File: src/rtl/uart_pkg.sv
// Shared UART definitions: FSM state encodings and line-level constants used by
// both the transmit serializer and the receiver.
package uart_pkg;

  typedef enum logic [2:0] {
    ST_IDLE   = 3'd0,
    ST_START  = 3'd1,
    ST_DATA   = 3'd2,
    ST_PARITY = 3'd3,
    ST_STOP   = 3'd4
  } uart_state_e;

  localparam int   MIN_PRESCALE = 4;
  localparam logic START_BIT    = 1'b0;
  localparam logic STOP_BIT     = 1'b1;

endpackage

File: src/rtl/uart_tx_serializer_if.sv
// Byte-request / serial-line bundle for uart_tx_serializer; master drives requests,
// slave (the serializer) drives the line, busy flag and FSM state for observation.
interface uart_tx_if
  import uart_pkg::*;
#(
    parameter int DATA_W  = 8,
    parameter int PRESC_W = 5
) ();

    // Handshake: a request (data_valid_in=1) is taken on a rising clk edge only while
    // busy_out=0; while busy_out=1 requests are dropped, never queued.
    logic [PRESC_W-1:0] prescale_in;
    logic [DATA_W-1:0]  data_in;
    logic               data_valid_in;
    logic               par_en_in;
    logic               par_type_in;
    logic               tx_out;
    logic               busy_out;
    uart_state_e        state_dbg;

    modport master (
        output prescale_in, data_in, data_valid_in, par_en_in, par_type_in,
        input  tx_out, busy_out, state_dbg
    );

    modport slave (
        input  prescale_in, data_in, data_valid_in, par_en_in, par_type_in,
        output tx_out, busy_out, state_dbg
    );

endinterface

File: src/rtl/uart_tx_bit_timer.sv
// Per-bit edge counter for the UART transmitter: counts 0..P-1 while running and
// pulses bit_done_out on the last clock of each bit, with P clamped to MIN_PRESCALE.
module uart_tx_bit_timer
    import uart_pkg::*;
#(
    parameter int PRESC_W = 5
) (
    input  logic               clk,
    input  logic               reset,
    input  logic               run_in,
    input  logic [PRESC_W-1:0] presc_in,
    output logic               bit_done_out
);

    logic [PRESC_W-1:0] cnt_q;
    logic [PRESC_W-1:0] cnt_d;
    logic [PRESC_W-1:0] presc_eff;

    always_comb begin
        presc_eff    = (presc_in < PRESC_W'(MIN_PRESCALE)) ? PRESC_W'(MIN_PRESCALE) : presc_in;
        bit_done_out = run_in && (cnt_q == presc_eff - 1'b1);
        // Holding at zero while idle makes the first START clock count as 0.
        cnt_d        = (!run_in || bit_done_out) ? '0 : cnt_q + 1'b1;
    end

    always_ff @(posedge clk or posedge reset) begin
        if (reset) cnt_q <= '0;
        else       cnt_q <= cnt_d;
    end

endmodule

File: src/rtl/uart_tx_serializer.sv
// UART transmitter: start bit, DATA_W bits LSB first, optional parity, one stop bit.
// Parity support is compiled only when UART_TX_PARITY_EN is defined.
module uart_tx_serializer
    import uart_pkg::*;
#(
    parameter int DATA_W  = 8,
    parameter int PRESC_W = 5
) (
    input  logic     clk,
    input  logic     reset,
    uart_tx_if.slave bus
);

    localparam int BIT_W = $clog2(DATA_W);

    uart_state_e        state_q, state_d;
    logic               tx_q, tx_d;
    logic               busy_q, busy_d;
    logic [DATA_W-1:0]  shreg_q, shreg_d;
    logic [BIT_W-1:0]   bit_idx_q, bit_idx_d;
    logic [PRESC_W-1:0] presc_q, presc_d;
    logic               bit_done;

`ifdef UART_TX_PARITY_EN
    logic par_en_q, par_en_d;
    logic par_bit_q, par_bit_d;
`else
    logic unused_par;
    assign unused_par = &{1'b0, bus.par_en_in, bus.par_type_in};
`endif

    uart_tx_bit_timer #(.PRESC_W(PRESC_W)) u_bit_timer (
        .clk          (clk),
        .reset        (reset),
        .run_in       (state_q != ST_IDLE),
        .presc_in     (presc_q),
        .bit_done_out (bit_done)
    );

    always_comb begin
        state_d   = state_q;
        tx_d      = tx_q;
        busy_d    = busy_q;
        shreg_d   = shreg_q;
        bit_idx_d = bit_idx_q;
        presc_d   = presc_q;
`ifdef UART_TX_PARITY_EN
        par_en_d  = par_en_q;
        par_bit_d = par_bit_q;
`endif
        case (state_q)
            ST_IDLE: begin
                if (bus.data_valid_in) begin
                    shreg_d   = bus.data_in;
                    presc_d   = bus.prescale_in;
                    bit_idx_d = '0;
`ifdef UART_TX_PARITY_EN
                    par_en_d  = bus.par_en_in;
                    par_bit_d = (^bus.data_in) ^ bus.par_type_in;
`endif
                    state_d   = ST_START;
                    tx_d      = START_BIT;
                    busy_d    = 1'b1;
                end
            end
            ST_START: begin
                if (bit_done) begin
                    state_d = ST_DATA;
                    tx_d    = shreg_q[0];
                end
            end
            ST_DATA: begin
                if (bit_done) begin
                    if (bit_idx_q == BIT_W'(DATA_W - 1)) begin
                        bit_idx_d = '0;
`ifdef UART_TX_PARITY_EN
                        if (par_en_q) begin
                            state_d = ST_PARITY;
                            tx_d    = par_bit_q;
                        end else begin
                            state_d = ST_STOP;
                            tx_d    = STOP_BIT;
                        end
`else
                        state_d = ST_STOP;
                        tx_d    = STOP_BIT;
`endif
                    end else begin
                        // Shift and present the next bit in the same edge.
                        bit_idx_d = bit_idx_q + 1'b1;
                        shreg_d   = shreg_q >> 1;
                        tx_d      = shreg_q[1];
                    end
                end
            end
`ifdef UART_TX_PARITY_EN
            ST_PARITY: begin
                if (bit_done) begin
                    state_d = ST_STOP;
                    tx_d    = STOP_BIT;
                end
            end
`endif
            ST_STOP: begin
                if (bit_done) begin
                    state_d = ST_IDLE;
                    busy_d  = 1'b0;
                end
            end
            default: begin
                state_d = ST_IDLE;
                tx_d    = STOP_BIT;
                busy_d  = 1'b0;
            end
        endcase
    end

    always_ff @(posedge clk or posedge reset) begin
        if (reset) begin
            state_q   <= ST_IDLE;
            tx_q      <= STOP_BIT;
            busy_q    <= 1'b0;
            shreg_q   <= '0;
            bit_idx_q <= '0;
            presc_q   <= '0;
`ifdef UART_TX_PARITY_EN
            par_en_q  <= 1'b0;
            par_bit_q <= 1'b0;
`endif
        end else begin
            state_q   <= state_d;
            tx_q      <= tx_d;
            busy_q    <= busy_d;
            shreg_q   <= shreg_d;
            bit_idx_q <= bit_idx_d;
            presc_q   <= presc_d;
`ifdef UART_TX_PARITY_EN
            par_en_q  <= par_en_d;
            par_bit_q <= par_bit_d;
`endif
        end
    end

    assign bus.tx_out    = tx_q;
    assign bus.busy_out  = busy_q;
    assign bus.state_dbg = state_q;

endmodule

File: src/flat_wrapper.sv
// flat-port wrapper written by rule: the top's interface ports become plain ports
module uart_tx_serializer_flat import uart_pkg::*;
#(
    parameter int DATA_W  = 8,
    parameter int PRESC_W = 5
)
  (clk, reset, bus_prescale_in, bus_data_in, bus_data_valid_in, bus_par_en_in, bus_par_type_in, bus_tx_out, bus_busy_out, bus_state_dbg);
  uart_tx_if #(.DATA_W(DATA_W), .PRESC_W(PRESC_W)) bus_i ();
  input  logic clk;
  input  logic reset;
  input wire logic [$bits(bus_i.prescale_in)-1:0] bus_prescale_in;
  input wire logic [$bits(bus_i.data_in)-1:0] bus_data_in;
  input wire logic [$bits(bus_i.data_valid_in)-1:0] bus_data_valid_in;
  input wire logic [$bits(bus_i.par_en_in)-1:0] bus_par_en_in;
  input wire logic [$bits(bus_i.par_type_in)-1:0] bus_par_type_in;
  output wire logic [$bits(bus_i.tx_out)-1:0] bus_tx_out;
  output wire logic [$bits(bus_i.busy_out)-1:0] bus_busy_out;
  output wire logic [$bits(bus_i.state_dbg)-1:0] bus_state_dbg;
  assign bus_i.prescale_in = bus_prescale_in;
  assign bus_i.data_in = bus_data_in;
  assign bus_i.data_valid_in = bus_data_valid_in;
  assign bus_i.par_en_in = bus_par_en_in;
  assign bus_i.par_type_in = bus_par_type_in;
  assign bus_tx_out = bus_i.tx_out;
  assign bus_busy_out = bus_i.busy_out;
  assign bus_state_dbg = bus_i.state_dbg;
  uart_tx_serializer #(.DATA_W(DATA_W), .PRESC_W(PRESC_W)) u_core (.clk(clk), .reset(reset), .bus(bus_i));
endmodule
File: config.mk
export PLATFORM = asap7
export DESIGN_NAME = uart_tx_serializer_flat
export DESIGN_NICKNAME = d
export VERILOG_FILES = /design/src/rtl/uart_pkg.sv /design/src/rtl/uart_tx_serializer_if.sv /design/src/rtl/uart_tx_bit_timer.sv /design/src/rtl/uart_tx_serializer.sv /design/src/flat_wrapper.sv
export SDC_FILE = /design/constraint.sdc
export NUM_CORES = 1
export LEC_CHECK = 0
export BUFFER_PORTS_ARGS = -buffer_cell BUFx3_ASAP7_75t_R
export CORE_ASPECT_RATIO = 1.5
export CORE_MARGIN = 3
export CORE_UTILIZATION = 42
export CORNER = TC
export CTS_CLUSTER_SIZE = 14
export DETAILED_ROUTE_END_ITERATION = 10
export MAX_ROUTING_LAYER = M5
export SYNTH_ARGS = -nofsm -noshare
export SYNTH_HDL_FRONTEND = slang
export SYNTH_HIERARCHICAL = 1
export SYNTH_MINIMUM_KEEP_SIZE = 0
export SYNTH_SLANG_ARGS = --single-unit
File: constraint.sdc
# times in ps, capacitances in fF
create_clock -name clk -period 870 [get_ports clk]
set_input_delay 87 -clock clk [delete_from_list [all_inputs] [get_ports clk]]
set_output_delay 87 -clock clk [all_outputs]
set_load 10 [all_outputs]
**Word level (Yosys, flattened, before mapping)**

Index checks and enable logic that the tools add are counted.

- $add $sub $neg: 3
- $lt $le $gt $ge: 1
- Eq/ne operators: 11
- Mux-type cells: 24
- Bitwise operators: 2
- Reduce and logical (&&, ||, !) cells: 13

Operator list:

| cell | count |
|---|---|
| $mux 3 | 8 |
| $mux 8 | 3 |
| $pmux 8 s2 | 1 |
| $pmux 3 s4 | 1 |
| $mux 5 | 2 |
| $ne 2x1->1 const B | 4 |
| $reduce_and 4->1 | 2 |
| $eq 3x3->1 const B | 2 |
| $mux 1 | 6 |
| $pmux 3 s2 | 1 |
| $reduce_and 3->1 | 2 |
| $add 5x1->5 const B | 1 |
| $eq 5x5->1 | 1 |
| $lt 5x3->1 const B | 1 |
| $reduce_and 5->1 | 1 |
| $sub 5x1->5 const B | 1 |
| $ne 2x2->1 const B | 2 |
| $pmux 1 s4 | 1 |
| $add 3x1->3 const B | 1 |
| $eq 3x1->1 const B | 1 |
| $eq 3x2->1 const B | 1 |
| $logic_not 3->1 | 1 |
| $pmux 1 s3 | 1 |
| $reduce_bool 3->1 | 1 |
| 7 further kinds | 8 |

- Bits in registers: 26
- Input bits: 18
- Output and inout port bits: 5
- Logic and storage cells: 61

**Depth between registers and ports, before layout**

Gate-level depths: netlist of the first run.

- Depth in word-level cells: 7
- Mapped depth: 10
- Mapped depth without buffers: 10

**By module**

Netlist of the first run, hierarchy kept.

By module, submodules not included:

| module | instances | cells an instance | area an instance (um^2) | seq. area each (um^2) |
|---|---|---|---|---|
| uart_tx_serializer | 1 | 116 | 16.782 | 7.961 |
| uart_tx_bit_timer | 1 | 47 | 6.430 | 1.895 |

**Least setup slack after synthesis of the first run**

No wires, ideal clock.

- Path type: reg-to-reg
- From: reg u_core.presc_q[2]
- To: reg u_core.tx_q (netlist: u_core/bus.tx_out)
- Library setup time: 26.9 ps
- Arrival: 322.2 ps
- Data required time: 843.1 ps
- Path slack: 520.9 ps
- Stages on the path, launching flop included: 11
- Path buffers: 0
- Period minus slack after synthesis: 349.1 ps
- Cells stage by stage: DFFASRHQNx1 > INVx1 > OR4x1 > AND2x2 > XNOR2x1 > OR3x2 > NOR3x1 > INVx1 > AO32x1 > OR3x1 > OAI21x1

- Longest elaborated chain between the ends: 7
- Elaborated cells on any way between the ends: 8
- Those cells by class: add/sub: 1; order compare: 1; eq/ne: 3; mux: 1; reduce/logical: 2

RTL lines:

| item | line | text |
|---|---|---|
| from (decl) | uart_tx_serializer.sv:21 | `logic [PRESC_W-1:0] presc_q, presc_d;` |
| from (signal assigned) | uart_tx_serializer.sv:136 | `presc_q <= presc_d;` |
| $lt 5x3->1 | uart_tx_bit_timer.sv:20 | `presc_eff = (presc_in < PRESC_W'(MIN_PRESCALE)) ? PRESC_W'(MIN_PRESCALE) : presc_in;` |
| $mux 5 (*) | uart_tx_bit_timer.sv:20 |  |
| $sub 5x1->5 (*) | uart_tx_bit_timer.sv:21 | `bit_done_out = run_in && (cnt_q == presc_eff - 1'b1);` |
| $eq 5x5->1 (*) | uart_tx_bit_timer.sv:21 |  |
| $logic_and 1x1->1 (*) | uart_tx_bit_timer.sv:21 |  |
| named net u_core.bit_done | uart_tx_serializer.sv:22 | `logic bit_done;` |
| $ne 2x1->1 (no line) | - |  |
| $reduce_and 4->1 (no line) (*) | - |  |
| to (signal assigned) | uart_tx_serializer.sv:132 | `tx_q <= tx_d;` |
| to (decl) | uart_tx_serializer.sv:17 | `logic tx_q, tx_d;` |

The timed path passes the listed nets; every way through them passes the cells marked *.
A chain may end at the register's enable or synchronous reset.

**Worst setup path after layout of the first run**

- From: reg u_core.presc_q[1]
- To: reg u_core.shreg_q[6]

- Longest elaborated chain between the ends: 7

RTL lines:

| item | line | text |
|---|---|---|
| $lt 5x3->1 | uart_tx_bit_timer.sv:20 |  |
| $mux 5 (*) | uart_tx_bit_timer.sv:20 |  |
| $sub 5x1->5 (*) | uart_tx_bit_timer.sv:21 |  |
| $eq 5x5->1 (*) | uart_tx_bit_timer.sv:21 |  |
| $logic_and 1x1->1 (*) | uart_tx_bit_timer.sv:21 |  |
| named net u_core.bit_done | uart_tx_serializer.sv:22 |  |
| $ne 2x1->1 (no line) (*) | - |  |
| $reduce_and 4->1 (no line) (*) | - |  |
| to (signal assigned) | uart_tx_serializer.sv:134 | `shreg_q <= shreg_d;` |
| to (decl) | uart_tx_serializer.sv:19 | `logic [DATA_W-1:0] shreg_q, shreg_d;` |

Marked as above.

==> results of run 1 <==
layout by cell type (no fill, tap or decap), drive strengths merged:
cell type | synthesis | routed
INV | 31 | 31
DFFASRHQN | 26 | 26
TIEHI | 2 | 26
BUF | 8 | 24
AO22 | 16 | 16
OA21 | 8 | 8
OAI21 | 7 | 7
AO21 | 7 | 7
AND3 | 6 | 6
OR3 | 6 | 6
OR2 | 6 | 6
AND4 | 5 | 5
AND2 | 5 | 5
OA211 | 5 | 5
XOR2 | 4 | 4
NAND2 | 4 | 4
OR4 | 4 | 4
NOR2 | 2 | 2
AOI211 | 2 | 2
NOR3 | 2 | 2
XNOR2 | 2 | 2
AO32 | 1 | 1
OR5 | 1 | 1
AO31 | 1 | 1
AOI21 | 1 | 1
OAI22 | 1 | 1
layout make-up:
type / count / area, sq um / area share (%)
multi-input cells: 96 / 11.0 / 40.2
inverters: 31 / 1.37 / 5.01
repair buffers: 20 / 1.75 / 6.39
tie cells: 26 / 1.14 / 4.15
flip-flops and latches: 26 / 9.86 / 36.0
clock buffers: 4 / 0.394 / 1.44
well taps: 64 / 1.87 / 6.82
sequential cells by signal, summed over array words and instances (netlist names):
signal                    flops
u_core/bus.tx_out             1
u_core/bit_idx_q              3
u_core/u_bit_timer/cnt_q      5
u_core/bus.busy_out           1
u_core/shreg_q                8
u_core/bus.state_dbg          3
u_core/presc_q                5
worst reg2reg max path, delay by kind of cell (launching register included):
| family | cells | stage delay, ps |
|---|---|---|
| and+or+nand+nor | 4 | 143 |
| buffers and inverters | 1 | 21 |
| DFF | 1 | 63 |
| AOI/OAI and AO/OA | 4 | 145 |
power by group through the flow:
stage	clock [W]	combinational, W	sequential, W
2_1_floorplan	0	0.0000860	0.0000565
3_3_place_gp	0	0.0000865	0.0000614
3_5_place_dp	0	0.0000875	0.0000617
4_1_cts	0.0000189	0.0000880	0.0000603
5_1_grt	0.0000197	0.0000919	0.0000613
6_report	0.0000184	0.0000875	0.0000601
layer usage:
| metal | global-route usage, % | vias up |
|---|---|---|
| M1 | - | 611 |
| M2 | 5.03 | 822 |
| M3 | 6.33 | 45 |
| M4 | 1.12 | 16 |
| M5 | 1.87 | 0 |
| M6 | - | 0 |
| M7 | - | - |
stage by stage:
step	instance area, sq um	util, %	power (W)	hold slack [ps]
5_1_grt	27.4	52.9	0.000173	29.2
6_report	27.4	52.9	0.000166	31.2
3_3_place_gp	27.0	52.1	0.000148	57.3
2_1_floorplan	24.3	-	0.000142	54.8
3_5_place_dp	27.0	52.1	0.000149	57.4
4_1_cts	27.4	52.9	0.000167	30.7
cells by family after synthesis:
group	share of synthesized area, %
AOI/OAI and AO/OA	26.0
buffers and inverters	9.74
and+or+nand+nor	17.2
other	0.377
DFF	42.5
xor gates and xnor gates	4.21
path summary, 6_finish.rpt:
| check | cells after the start | endpoint | startpoint |
|---|---|---|---|
| worst max register to register | 9 | u_core/shreg_q[6] | u_core/presc_q[1] |
| worst min register to register | 1 | u_core/bus.tx_out | u_core/bus.tx_out |
| worst max-delay path | 9 | u_core/shreg_q[6] | u_core/presc_q[1] |
| max in group asynchronous | 2 | u_core/bus.tx_out | reset |
| min in group clk | 2 | u_core/shreg_q[7] | bus_data_in[7] |
| worst min-delay path | 2 | u_core/u_bit_timer/cnt_q[1] | reset |
==> results_dict.tcl, run 1 <==
set metrics [dict create \
    combPwrFrac_pct 52.7 \
    dpl.hpwl_um 349 \
    rows 32 \
    pwr-share-seq_pct 36.2 \
    gp_congestion 0.509 \
    drive_above_1_share_pct 32.5 \
    grt_pass1_vias 1512 \
    tightest_slew_ps 190 \
    crit_chain "INVx1, OR2x6, OR4x1, AND3x1, OAI22x1, NOR3x1, AO31x2, OAI21x1, AO22x2" \
    grt_pass1_wl_um 711 \
    ys.warnings.count 34 \
    numPortBuffers 20 \
    critPathSlowestCell "DFFASRHQNx1" \
    grt_setup_unrepaired "no" \
    chipWidth_um 12.1 \
    ctsResizeCount 0 \
    fmax_mhz 2620 \
    cts_inserted_buffers 3 \
    yosysTopAreaCellShare_pct 42.5 \
    cts_root_buffer "BUFx2" \
    fin_setup_tns_ps 0 \
    crit_path_end_kind "register" \
    cp.buffers_inverters 1 \
    ys.flop_type "DFFASRHQNx1" \
    final_cells 267 \
    area_delta_synth_final_pct 18.0 \
    slew_viol_final 0 \
    holdBufCountCts 0 \
    initial_core_util_pct 44.8 \
    pre_cts_slack_ps 495 \
    max_slew_margin_pct 40.7 \
    diodes 0 \
    dieArea_sq_um 182 \
    p_leak_nw 17.5 \
    vias 1494 \
    top_layer "M5" \
    post-route-min-period_ps 381 \
    place_inst 263 \
    hold_violations 0 \
    cp.arrival_ps 423 \
    drt_iter0_markers 27 \
    ir_drop_mv 1.05 \
    route.m3.wl_um 226 \
    setup_viol 0 \
    synth.most_common_cell "INVx1" \
    first_pass_iters 3 \
    path_clk_slew_ps 46 \
    nNetsFinal 222 \
    wl_m2_um 150 \
    switching_share_pct 39.0 \
    power.density_nw_per_um2 6060 \
    fin_worst_skew_ps 5.26 \
    wl_m4_um 25 \
    p_switching_w 0.0000647 \
    p_int_w 0.000101 \
    r2r_slack_ps 489 \
    outcome "finished clean" \
    coreArea_sq_um 51.8 \
    clock_latency_ps 52 \
    drv_cap 0 \
    gr-total-overflow 0 \
    setup_slack_ps 489 \
    crit_fanout 12 \
    hold_path_class "input pin to async pin" \
    synth_common_cells "INVx1 (30), DFFASRHQNx1 (26), AO22x1 (8), AO22x2 (8), OA21x2 (8)" \
    io_pins 23 \
    die_h_um 15.1 \
    routed_wl_um 440 \
    ys_types 35 \
    drc 0 \
    worst_setup_path_start_kind "register" \
    syn_inst 163 \
    wire_per_inst_um 1.65 \
    grt_usage_pct 3.84 \
    clk_path_buf_depth 2 \
    seq_area_frac_synth_pct 42.5 \
    ant_nets 0 \
    htreeDepth 1 \
    cts_tree "built" \
    synth_seq_cells 26 \
    async_flop_share_pct 100 \
    synth_area_sq_um 23.2 \
    critical_path_class "register to register" \
    yosysTopAreaCell "DFFASRHQNx1" \
    syn_avg_cell_area_sq_um 0.142 \
    crit_family "simple AND/OR/NAND/NOR gates" \
    slowest_delay_ps 63 \
    critical_path_required_ps 912 \
    drt-vias-per-instance 5.60 \
    grt_max_degree 22 \
    finalCritPeriodShare_pct 43.8 \
    ys_top_cells_by_area "DFFASRHQNx1 (42%), INVx1 (5.7%), AO22x2 (5.0%), AO22x1 (4.5%), OA21x2 (3.5%)" \
    fillCellCount 306 \
    cts_setup_buffers 0 \
    cts.sinks 26 \
    power.share.clock_pct 11.1 \
]
No activity file was read; power rests on OpenSTA's default activity.
==> inputs of run 2 (changes only) <==
- clock period: 870 -> 397 ps (I/O delays scaled with it)
==> results_dict.tcl, run 2 (same netlist as run 1, synthesis figures left out) <==
set metrics [dict create \
    outcome "finished clean" \
    critical_path_required_ps 435 \
    first_pass_iters 2 \
    clock_latency_ps 52 \
    rows 32 \
    setup_viol 0 \
    dpl.hpwl_um 355 \
    critical_path_class "register to register" \
    drc 0 \
    ir_drop_mv 2.21 \
    final_cell_mix "INVx1 (30), DFFASRHQNx1 (26), TIEHIx1 (26), BUFx3 (25), BUFx2 (10)" \
    reg_top3 "u_core/shreg_q: 8 flops, u_core/presc_q: 5 flops, u_core/u_bit_timer/cnt_q: 5 flops" \
    multi_input_area_sq_um 11.0 \
    slew_viol_final 0 \
    numPortBuffers 20 \
    drt_iter0_markers 63 \
    gp_congestion 0.512 \
    htreeDepth 1 \
    crit_path_end_kind "register" \
    grt_pass1_vias 1567 \
    wl_m4_um 26 \
    power.share.clock_pct 10.8 \
    power.density_nw_per_um2 13100 \
    layout_commonest_cell "INVx1" \
    cp.arrival_ps 408 \
    die_h_um 15.1 \
    grt_usage_pct 3.93 \
    crit_fanout 6 \
    routed_wl_um 446 \
    power.total_w 0.000370 \
    stdcell_area_sq_um 28.3 \
    grt_max_degree 22 \
    combPwrFrac_pct 54.2 \
    p_leak_nw 18.7 \
    cts_setup_buffers 0 \
    ctsResizeCount 0 \
    cts_inserted_buffers 3 \
    coreArea_sq_um 51.8 \
    fmax_mhz 2700 \
    chipWidth_um 12.1 \
    seqCellArea_sq_um 9.86 \
    route.m3.wl_um 244 \
    wire_per_inst_um 1.60 \
    worst_setup_path_start_kind "register" \
    drv_cap 0 \
    diodes 0 \
    cts_root_buffer "BUFx2" \
    nNetsFinal 234 \
    dieArea_sq_um 182 \
    fin_setup_tns_ps 0 \
    largest_reg_flops 8 \
    place_area_sq_um 27.4 \
    grt_pass1_wl_um 739 \
    io_pins 23 \
    post-route-min-period_ps 370 \
    grt_setup_unrepaired "no" \
    vias 1581 \
    gr-total-overflow 0 \
    hold_path_class "input pin to async pin" \
    p_switching_w 0.000143 \
    fillCellCount 284 \
    switching_share_pct 38.6 \
    drive_above_1_share_pct 36.3 \
    cts_tree "built" \
    finalCritPeriodShare_pct 93.3 \
    ant_nets 0 \
    p_int_w 0.000227 \
    max_slew_margin_pct 71.8 \
    drt-vias-per-instance 5.67 \
    cts.sinks 26 \
    wl_m2_um 145 \
    hold_violations 0 \
    fin_worst_skew_ps 6.24 \
    tightest_slew_ps 90.2 \
    path_clk_slew_ps 46 \
    area_delta_synth_final_pct 22.0 \
    clk_path_buf_depth 2 \
    final_core_util_pct 54.7 \
    initial_core_util_pct 44.8 \
    largest-register "u_core/shreg_q" \
    pwr-share-seq_pct 35.0 \
]
==> run 2: changes by cell type in the layout (fill, tap and decap cells not counted) <==
cell,before,now
BUFx2,3,10
BUFx3,20,25
==> run 2: timing repair <==
action | in CTS | in global routing
endpoints found under the hold margin | 6 | 5
endpoints found under the setup margin | 0 | 0
hold buffers | 2 | 5
==> run 2: worst paths after layout <==
path / start / endpoint / slack, ps / cells past startpoint
worst max-delay path: u_core/presc_q[1] / u_core/bus.busy_out / 27 / 10
worst min-delay path: reset / u_core/u_bit_timer/cnt_q[3] / 0.9 / 3
worst max register to register: u_core/presc_q[1] / u_core/bus.busy_out / 27 / 10
worst min register to register: u_core/bus.tx_out / u_core/bus.tx_out / 54 / 1
max in group asynchronous: reset / u_core/bus.tx_out / 325 / 4
min in group clk: bus_data_in[0] / u_core/shreg_q[0] / 17 / 3
==> run 2: power groups by stage <==
| stage | Sequential [W] | Clock, W | Combinational [W] |
|---|---|---|---|
| after floorplan | 0.000124 | 0 | 0.000188 |
| after global placement | 0.000132 | 0 | 0.000198 |
| after detailed placement | 0.000132 | 0 | 0.000200 |
| after CTS | 0.000130 | 0.0000403 | 0.000201 |
| after global routing | 0.000131 | 0.0000424 | 0.000211 |
| final | 0.000129 | 0.0000399 | 0.000201 |
==> run 2: metal layers <==
layer / share of wire (%) / up-vias / global-route usage [%]
M1: - / 635 / -
M2: 33 / 878 / 5.15
M3: 55 / 48 / 6.73
M4: 5.8 / 20 / 1.12
M5: 6.5 / 0 / 1.63
M6: 0 / 0 / -
M7: 0 / - / -
==> run 2: final cells by class <==
class / instances / share of cell area, %
multi-input cells: 96 / 38.9
flip-flops and latches: 26 / 34.8
repair buffers: 32 / 9.52
well taps: 64 / 6.59
inverters: 31 / 4.84
tie cells: 26 / 4.01
clock buffers: 4 / 1.39
==> run 2: per-stage QoR <==
| stage | setup slack, ps | hold slack, ps | instances |
|---|---|---|---|
| floorplan | 47.9 | 29.2 | 187 |
| global placement | 31.2 | 48.5 | 268 |
| detailed placement | 27.9 | 49.0 | 268 |
| CTS | 27.8 | 0.979 | 274 |
| global route | 11.6 | 0.339 | 279 |
| finish | 26.5 | 0.933 | 279 |
==> run 2: worst max-delay path: stages (launching register included) <==
cell,delay (ps)
DFFASRHQNx1,62
INVx1,21
OR2x6,35
OR4x1,44
AND3x1,22
OAI22x1,30
NOR3x1,40
INVx1,35
AO21x1,25
AO22x1,22
AO21x1,20
==> inputs of run 3 (changes only) <==
- CORE_ASPECT_RATIO: 1.5 -> 0.5
==> results_dict.tcl, run 3 (same netlist as run 1, synthesis figures left out) <==
set metrics [dict create \
    m2_usage_pct 6.12 \
    die_h_um 11.3 \
    cp.arrival_ps 409 \
    place_inst 242 \
    gr-total-overflow 0 \
    initial_core_util_pct 45.6 \
    drt_iter0_markers 58 \
    hold_violations 0 \
    cts_inserted_buffers 3 \
    drt-vias-per-instance 6.37 \
    critical_path_required_ps 429 \
    largest_reg_flops 8 \
    ir_drop_mv 4.03 \
    worst_setup_path_start_kind "register" \
    grt_usage_pct 3.66 \
    hold_path_class "input pin to async pin" \
    numPortBuffers 20 \
    reg2regPathDepth 10 \
    final_cells 252 \
    wire_per_inst_um 1.73 \
    r2r-end "u_core/bus.tx_out" \
    path_clk_slew_ps 41 \
    clock_latency_ps 51 \
    first_pass_iters 4 \
    reg_top3 "u_core/shreg_q: 8 flops, u_core/presc_q: 5 flops, u_core/u_bit_timer/cnt_q: 5 flops" \
    vias 1604 \
    grt_max_degree 22 \
    p_leak_nw 18.8 \
    crit_fanout 6 \
    drc 0 \
    grt_pass1_vias 1438 \
    diodes 0 \
    gp_congestion 0.508 \
    cts.sinks 26 \
    final_cell_mix "INVx1 (30), BUFx3 (27), DFFASRHQNx1 (26), TIEHIx1 (26), BUFx2 (10)" \
    grt_util_m4_pct 1.79 \
    layout_commonest_cell "INVx1" \
    cts_root_buffer "BUFx2" \
    ant_nets 0 \
    routed_wl_um 437 \
    slew_viol_final 0 \
    coreArea_sq_um 50.9 \
    critical_path_class "register to register" \
    max_slew_margin_pct 74.9 \
    cts_tree "built" \
    ctsResizeCount 0 \
    tightest_slew_ps 80.2 \
    dieArea_sq_um 186 \
    grt_setup_unrepaired "no" \
    area_delta_synth_final_pct 18.5 \
    fin_setup_tns_ps 0 \
    drive_above_1_share_pct 36.6 \
    power.density_nw_per_um2 13200 \
    largest-register "u_core/shreg_q" \
    cts_setup_buffers 0 \
    fmax_mhz 2650 \
    use_m3_pct 4.72 \
    crit_path_end_kind "register" \
    crit-reg2reg-launch "u_core/presc_q[3]" \
    fin_worst_skew_ps 5.51 \
    dpl.hpwl_um 334 \
    holdBufCountCts 2 \
    io_pins 23 \
    drv_cap 0 \
    chipWidth_um 16.5 \
    setup_viol 0 \
    grt.busiest_layer "M2" \
    r2r_slack_ps 20 \
    outcome "finished clean" \
    htreeDepth 1 \
    grt_pass1_wl_um 672 \
    finalCritPeriodShare_pct 95.0 \
    clk_path_buf_depth 2 \
    rows 18 \
    nNetsFinal 236 \
    post-route-min-period_ps 377 \
]
## run 3: changes by cell type in the layout (fill, tap and decap cells not counted)
cell / delta
BUFx8: -1
BUFx3: +2
## run 3: how the worst max path moves through the flow
stage	startpoint	endpoint	slack, ps
6_report	u_core/presc_q[3]	u_core/bus.tx_out	20
3_5_place_dp	u_core/presc_q[3]	u_core/bus.tx_out	26
5_1_grt	u_core/presc_q[1]	u_core/bus.tx_out	6
4_1_cts	u_core/presc_q[3]	u_core/bus.tx_out	22
2_1_floorplan	u_core/presc_q[2]	u_core/bus.tx_out	48
3_3_place_gp	u_core/presc_q[3]	u_core/bus.tx_out	27
## run 3: where the power goes
part	internal, W	switching [W]	leakage (nW)
clock network	0.00000795	0.0000222	0.205
registers	0.000109	0.0000161	4.35
logic	0.000104	0.000103	14.2
total	0.000221	0.000142	18.8
## run 3: area by class of cell
type                       instances  area, sq um
fill                             271         23.4
multi-input combinational         96         11.0
sequential                        26         9.86
timing repair buffer              34         2.87
inverter                          31         1.37
tie                               26         1.14
tap                               36         1.05
clock buffer                       3        0.219
## run 3: layer usage
layer	vias to the layer above	wire length (um)
M1	637	-
M2	905	175
M3	47	203
M4	15	36
M5	0	21
M6	0	0
M7	-	0
## run 3: per-stage QoR
stage	power [W]	setup slack, ps	hold slack, ps	util, %	instance area (sq um)
detailed placement	0.000334	25.7	48.9	52.6	26.8
floorplan	0.000312	47.9	29.2	-	24.3
global placement	0.000332	27.4	48.5	52.6	26.8
global route	0.000377	5.90	3.46	54.0	27.5
CTS	0.000364	21.7	0.791	53.3	27.1
finish	0.000363	20.0	4.25	54.0	27.5
## run 3: critical path, stage by stage, from the launching register on
cell and delay, ps:
DFFASRHQNx1 62, INVx1 24, OR4x1 40, AND2x2 22, XNOR2x1 19, OR3x2 45, NOR3x1 33, INVx1 31
AO32x1 39, OR3x1 31, OAI21x1 9
